[src/rtl/memoria_dados.sv]
// memoria_dados: single-port data memory for the MEM stage.
// Stores complete in one cycle and loads in two; each response is a
// one-cycle pulse with no backpressure. Words are indexed by
// req_addr[7:2], wrapping modulo DEPTH.
// Optional feature: define MEMORIA_DADOS_MISALIGN_TRAP_EN to reject
// accesses with req_addr[1:0] != 0. The memory is left untouched and
// resp_err is raised. Without it, the two low address bits are ignored.
module memoria_dados #(
    parameter int DEPTH = 64
) (
    input  logic        clk,
    input  logic        rst,
    input  logic        req_valid,
    output logic        req_ready,
    input  logic        req_we,
    input  logic [7:0]  req_addr,
    input  logic [31:0] req_wdata,
    output logic        resp_valid,
    output logic [31:0] resp_rdata,
    output logic        resp_err,
    output logic [7:0]  out_valor
);

    localparam int AW = (DEPTH > 1) ? $clog2(DEPTH) : 1;

    typedef enum logic [1:0] {
        IDLE = 2'd0,
        READ = 2'd1,
        RESP = 2'd2
    } state_t;

    state_t state;

    // Contents start at zero on power-up only; rst never clears them.
    logic [31:0] mem [DEPTH] = '{default: 32'h0};

    logic [AW-1:0] word_idx;
    logic [AW-1:0] load_idx;
    logic          accept;
    logic          misaligned;
    logic          do_write;

    assign word_idx = AW'({26'd0, req_addr[7:2]} % 32'(DEPTH));
    assign accept   = req_valid && req_ready && !rst;

`ifdef MEMORIA_DADOS_MISALIGN_TRAP_EN
    assign misaligned = (req_addr[1:0] != 2'b00);
`else
    logic unused_addr_lsbs;
    assign unused_addr_lsbs = ^req_addr[1:0];
    assign misaligned       = 1'b0;
`endif

    assign do_write = accept && req_we && !misaligned;

    // Store data lands on the accept edge; rst does not touch the array.
    always_ff @(posedge clk) begin
        if (do_write) begin
            mem[word_idx] <= req_wdata;
        end
    end

    // Request/response sequencing with registered handshake and response outputs.
    always_ff @(posedge clk or posedge rst) begin
        if (rst) begin
            state      <= IDLE;
            req_ready  <= 1'b1;
            resp_valid <= 1'b0;
            resp_err   <= 1'b0;
            resp_rdata <= 32'h0;
            out_valor  <= 8'h0;
            load_idx   <= '0;
        end else begin
            case (state)
                IDLE: begin
                    if (accept) begin
                        req_ready <= 1'b0;
                        if (misaligned) begin
                            state      <= RESP;
                            resp_valid <= 1'b1;
                            resp_err   <= 1'b1;
                            resp_rdata <= 32'h0;
                        end else if (req_we) begin
                            state      <= RESP;
                            resp_valid <= 1'b1;
                            resp_rdata <= 32'h0;
                            out_valor  <= req_wdata[7:0];
                        end else begin
                            state    <= READ;
                            load_idx <= word_idx;
                        end
                    end
                end
                READ: begin
                    state      <= RESP;
                    resp_valid <= 1'b1;
                    resp_rdata <= mem[load_idx];
                    out_valor  <= mem[load_idx][7:0];
                end
                RESP: begin
                    state      <= IDLE;
                    req_ready  <= 1'b1;
                    resp_valid <= 1'b0;
                    resp_err   <= 1'b0;
                end
                default: begin
                    state      <= IDLE;
                    req_ready  <= 1'b1;
                    resp_valid <= 1'b0;
                    resp_err   <= 1'b0;
                end
            endcase
        end
    end

endmodule

[config.mk]
export PLATFORM = ihp-sg13g2
export DESIGN_NAME = memoria_dados
export DESIGN_NICKNAME = d
export VERILOG_FILES = /design/src/rtl/memoria_dados.sv
export SDC_FILE = /design/constraint.sdc
export NUM_CORES = 2
export LEC_CHECK = 0
export ABC_AREA = 1
export ABC_CLOCK_PERIOD_IN_PS = 1800
export BUFFER_PORTS_ARGS = -buffer_cell sg13g2_buf_2
export CORE_UTILIZATION = 38
export CTS_BUF_LIST = sg13g2_buf_8
export DETAILED_ROUTE_END_ITERATION = 16
export PLACE_DENSITY_LB_ADDON = 0.08
export SLEW_MARGIN = 15
export SYNTH_ARGS = -nofsm -noshare
export SYNTH_HDL_FRONTEND = slang
export SYNTH_SLANG_ARGS = --single-unit
export TNS_END_PERCENT = 10
[constraint.sdc]
create_clock -name clk -period 1.8 [get_ports clk]
set_input_delay 0.27 -clock clk [delete_from_list [all_inputs] [get_ports clk]]
set_output_delay 0.27 -clock clk [all_outputs]
set_load 0.1 [all_outputs]
After elaboration in Yosys (flattened, before gate mapping) --
Memories as Yosys holds them, arrays and structs flattened. Index checks and enable logic that the tools add are counted.
Word-level totals: output and inout port bits 43, register bits after elaboration 50, bits of input ports 44, latch bits 0, RAM bits 2048, memories kept 1, bits in read-only memories 0
Memory list:
- mem | depth 64, width 32, rd ports 1, clocked after memory_dff 0, wr ports 1, line 35 | logic [31:0] mem [DEPTH] = '{default: 32'h0};
Cells by class: bitwise operators 2, reduce and logical (&&, ||, !) cells 10, multiplexer cells 16, $mul 0, add/sub/neg operators 0, divide/modulo/power cells 0, equal/unequal tests 3, shift-type cells 0, order comparisons 0
Operator list (count):
- $mux W32 | 2
- $pmux W32 S2 | 1
- $mux W8 | 2
- $pmux W8 S2 | 1
- $reduce_and A3 Y1 | 2
- $mux W1 | 5
- $mux W2 | 2
- $ne A2 B2 Y1 const B | 2
- $pmux W1 S2 | 2
- $pmux W2 S2 | 1
- $reduce_and A2 Y1 | 2
- $logic_and A1 B1 Y1 | 3
- $eq A2 B1 Y1 const B | 1
- $logic_not A2 Y1 | 1
- $not A1 Y1 | 2
- $reduce_bool A2 Y1 | 1
- $logic_not A1 Y1 | 1

Logic depth before layout (Yosys ltp) --
depth in word-level cells 5, gate-level depth with buffers 15, mapped depth without buffers 12

Worst setup path before layout --
No wires, ideal clock.
kind input-to-reg, start input port rst, end memory mem[17][10], path slack 0.073 ns, arrival 1.598 ns, stages on the path 11, path buffers 4, cell sequence inv_2 nand3_1 nor2_2 nand2b_2 buf_4 nor3_2 buf_8 nand2_2 buf_8 buf_8 o21ai_1
Between the ends: word-level cells in the longest chain between the ends 5
RTL lines:
- start, declared | line 12 | input logic rst,
- $logic_not A1 Y1 (no line)
- $logic_and A1 B1 Y1 | line 44 | assign accept = req_valid && req_ready && !rst;
- $logic_and A1 B1 Y1 | line 54 | assign do_write = accept && req_we && !misaligned;
- $mux W1 | line 58 | if (do_write) begin
- $mux W1 (not written as such) | line 59 | mem[word_idx] <= req_wdata;
- end, declared | line 35
Every way passes these cells.

Final worst setup path --
start register load_idx[0], end register out_valor[3]
Between the ends: word-level cells in the longest chain between the ends 2
RTL lines:
- start, declared | line 38 | logic [AW-1:0] load_idx;
- start signal, assigned | line 90 | load_idx <= word_idx;
- $mem_v2 Z64 W32
- $pmux W8 S2 | line 74 | case (state)
- end signal, assigned | line 87 | out_valor <= req_wdata[7:0];
- end signal, assigned | line 98 | out_valor <= mem[load_idx][7:0];
- end, declared | line 21 | output logic [7:0] out_valor
Every way passes these cells. A chain may end at the register's enable or synchronous reset.

==> reports/qor.txt <==
HP Class: in -> reg
Setup_tns: -0.0206 ns
Worst r2r path cells: 14
Slew @ Worst Pin: 0.561 ns
Total gr overflow: 0
Total die area: 577000 um^2
CP most frequent cell: nand3_1
Crit path time final: 1.81 ns
Crit end category: register
PwrDens: 607 nW/um^2
First-pass GRT wire length: 749000 um
Switching pwr: 39.8 mW
Failing checks: max-fanout violations, negative setup slack
Levels on crit path: 14
Switching power share of the total: 28.6%
Cell taking the most area after synthesis: dfrbpq_1
Tap Cells: 0
Simple-gate area share of the yosys netlist: 19.1%
Post-Route WL: 535000 um
Most used DFF post-synth: dfrbpq_1
Critical-path top delay cell: dfrbpq_2
Top-count cell post-synth: o21ai_1
DRT antenna net count: 0
Slowest Stage Delay on Critical Path: 0.25 ns
Leak: 19400 nW
Arrival @ worst endpoint: 2.23 ns
Avg Cell Area, Syn: 16.9 um^2
Post-synthesis compound-gate area fraction: 15.4%
Total number of vias: 89700
Cell family with most CP delay: buffers and inverters
Share of layout cells above drive strength 1: 15.3%
Max Cap Violations: 0
Fin Clk Skew: 0.0363 ns
Synth unique cells: 28
CP Launch Point: load_idx[0]$_DFFE_PP0P_
Worst R2R Start: load_idx[0]$_DFFE_PP0P_
Fillers: 32200
CP max FO: 8
Largest net degree at the start of global routing: 9
Total GRT Usage: 11.5%
XOR/XNOR Fraction of Synth Area: 0%
Cell area after synthesis: 199000 um^2
Number of clock sinks: 2098
Synth-to-Final Area Change: 14.7%
Core box area: 523000 um^2
Share of power burned in registers: 48.6%
Final Setup Violations: 2
HPWL after detailed placement: 413000 um
Internal Pwr Total: 99.1 mW
I/O pins: 87
Fin. Hold Viols: 0
Wire length on Metal2: 266000 um
Critical Path Sink: out_valor[3]$_DFFE_PP0P_
DR WL Metal4: 14700 um
Effective utilization at floorplan: 38.2%
Crit Path Class: reg -> reg
Drt drc: 0
Synthesized netlist cell count: 11800
Final net count: 15400
H-tree levels: 6
CTS Buffer Depth: 4
FMAX: 0.552 GHz
CP Data Required Time: 2.22 ns
Largest family of logic cells by synthesized area: simple AND/OR/NAND/NOR gates
R2R setup slack: -0.01 ns
Cell-by-cell trace of the critical path: buf_16 > buf_8 > buf_8 > buf_8 > a21oi_1 > o21ai_1 > nand3_1 > nand3_1 > nand3_1 > buf_4 > nand3_1 > nand3_1 > buf_4 > a21oi_2
Leading cell types by count after synthesis: 2665 x o21ai_1, 2157 x nand2_1, 2098 x dfrbpq_1, 1103 x nand3_1, 680 x inv_1
Period utilization: 101%
Buffers & Inverters on Critical Path: 6
Finished Layout Cells: 15400
Sequential area share after synthesis: 51.5%
Metal3 Wirelength: 253000 um
Worst VDD drop: 0.0419 V
Port bufs: 83
Max-slew violations: 0
Hold slack: 0.132 ns
Final GP Congestion: 0.457
Clock share of power: 20.9%
Vias per Instance: 5.81
Ys Warns: 1
Max_slew headroom: 77.6%
Fin worst setup slack: -0.0106 ns
Placement row count: 191
Post-synth top area share: 51.5%
Post-synthesis mux area share: 0.00910%
Vias in the first global route: 89700
Critical R2R Capture: out_valor[3]$_DFFE_PP0P_
Register bit total from synthesis: 2098
Detailed Routing Iterations Pass 1: 5
Die width: 759 um
Final Power: 139 mW
Placed Cells: 15000
Max-fanout violation count: 1
Root Driver: buf_8
First DRT Iteration DRCs: 4651
Wire length per cell: 34.6 um
Cts bufs inserted: 336
Status: finished, violations left
CTS tree: built
Worst-Skew Late Latency: 0.55 ns
Initial antenna violation count: 18
CTS clk-pin slew, worst paths: 0.04 ns
Synth area leaders: dfrbpq_1 52%, o21ai_1 12%, nand2_1 7.8%, buf_8 5.6%, nand3_1 5.0%
Comb power frac: 30.5%
Die Span Y: 759 um
CP startpoint kind: register
RSZ-0062 raised after global routing: true
## power by group through the flow
stage | Clock [mW] | Sequential, mW | Combinational (mW)
3_5_place_dp | 0 | 68.2 | 40.7
4_1_cts | 29.1 | 67.5 | 41.3
2_1_floorplan | 0 | 69.0 | 25.8
3_3_place_gp | 0 | 68.2 | 40.7
5_1_grt | 30.9 | 67.7 | 46.4
6_report | 29.0 | 67.5 | 42.4
## cells by family after synthesis
| group | count (synthesis) |
|---|---|
| mux | 1 |
| buf+inv | 1849 |
| compound gates | 3368 |
| simple gates | 4517 |
| flops | 2098 |
| other cells | 2 |
## stage by stage
step	utilization [%]	instance area [um^2]	worst slack (ns)
after floorplan	-	214000	0.0733
after global placement	41.7	218000	-0.473
after detailed placement	41.7	218000	-0.455
after CTS	43.5	228000	-0.0595
after global routing	43.8	229000	-0.156
final	43.8	229000	-0.0106
## area by class of cell
cell class | instances | area (um^2) | share of cell area, %
clock inverter | 2 | 12.7 | 0.00555
clock buffer | 386 | 9100 | 3.98
inverter | 685 | 3770 | 1.65
sequential | 2098 | 103000 | 44.9
tie | 2049 | 14900 | 6.50
antenna | 9 | 49.0 | 0.0214
timing repair buffer | 2321 | 29200 | 12.8
multi-input combinational | 7886 | 69000 | 30.1
## flip-flops by register name (all words and copies together) (netlist names)
signal,cells
resp_rdata,32
req_ready,1
load_idx,6
state,2
out_valor,8
mem,2048
resp_valid,1
## repair_timing
| item | 4_1_cts | 5_1_grt |
|---|---|---|
| pin swaps | 23 | 85 |
| endpoints found under the hold margin | 20 | 0 |
| resized for setup | 79 | 181 |
| setup buffers | 3 | 9 |
| endpoints found under the setup margin | 39 | 90 |
| hold buffers | 19 | 0 |
## worst min path at each step
| stage | from | endpoint | cells after the start |
|---|---|---|---|
| 6_report | req_addr[4] | load_idx[2]$_DFFE_PP0P_ | 4 |
| 3_5_place_dp | mem[5][29]$_DFFE_PP_ | mem[5][29]$_DFFE_PP_ | 2 |
| 2_1_floorplan | mem[0][10]$_DFFE_PP_ | mem[0][10]$_DFFE_PP_ | 2 |
| 5_1_grt | req_wdata[15] | mem[44][15]$_DFFE_PP_ | 3 |
| 4_1_cts | req_wdata[15] | mem[44][15]$_DFFE_PP_ | 3 |
| 3_3_place_gp | mem[5][18]$_DFFE_PP_ | mem[5][18]$_DFFE_PP_ | 2 |
## layout by cell type, fill, tap and decap left out, drive strengths merged, types with 9 or more instances in the layout
master	n
a21o	16
a21oi	667
a22oi	20
antennanp	9
buf	2688
dfrbpq	2098
dlygate4sd3	19
inv	687
nand2	2702
nand2b	520
nand3	1103
nand3b	46
nor2	104
nor3	32
o21ai	2665
tiehi	2048
## worst min-delay path: cells and delay by family
| kind | cells | cell delay [ns] |
|---|---|---|
| AO/OA/AOI/OAI | 1 | 0.07 |
| AND/OR/NAND/NOR | 1 | 0.07 |
| buffers and inverters | 2 | 0.21 |
## layer usage
metal   vias to the layer above  track usage (%)  share of wire, %
Metal2                    42000             26.2                50
Metal5                        -                0             0.028
Metal3                     1684             20.1                47
Metal1                    45900                -                 -
Metal4                       14            0.119               2.7
Power figures use the tool's default switching activity.
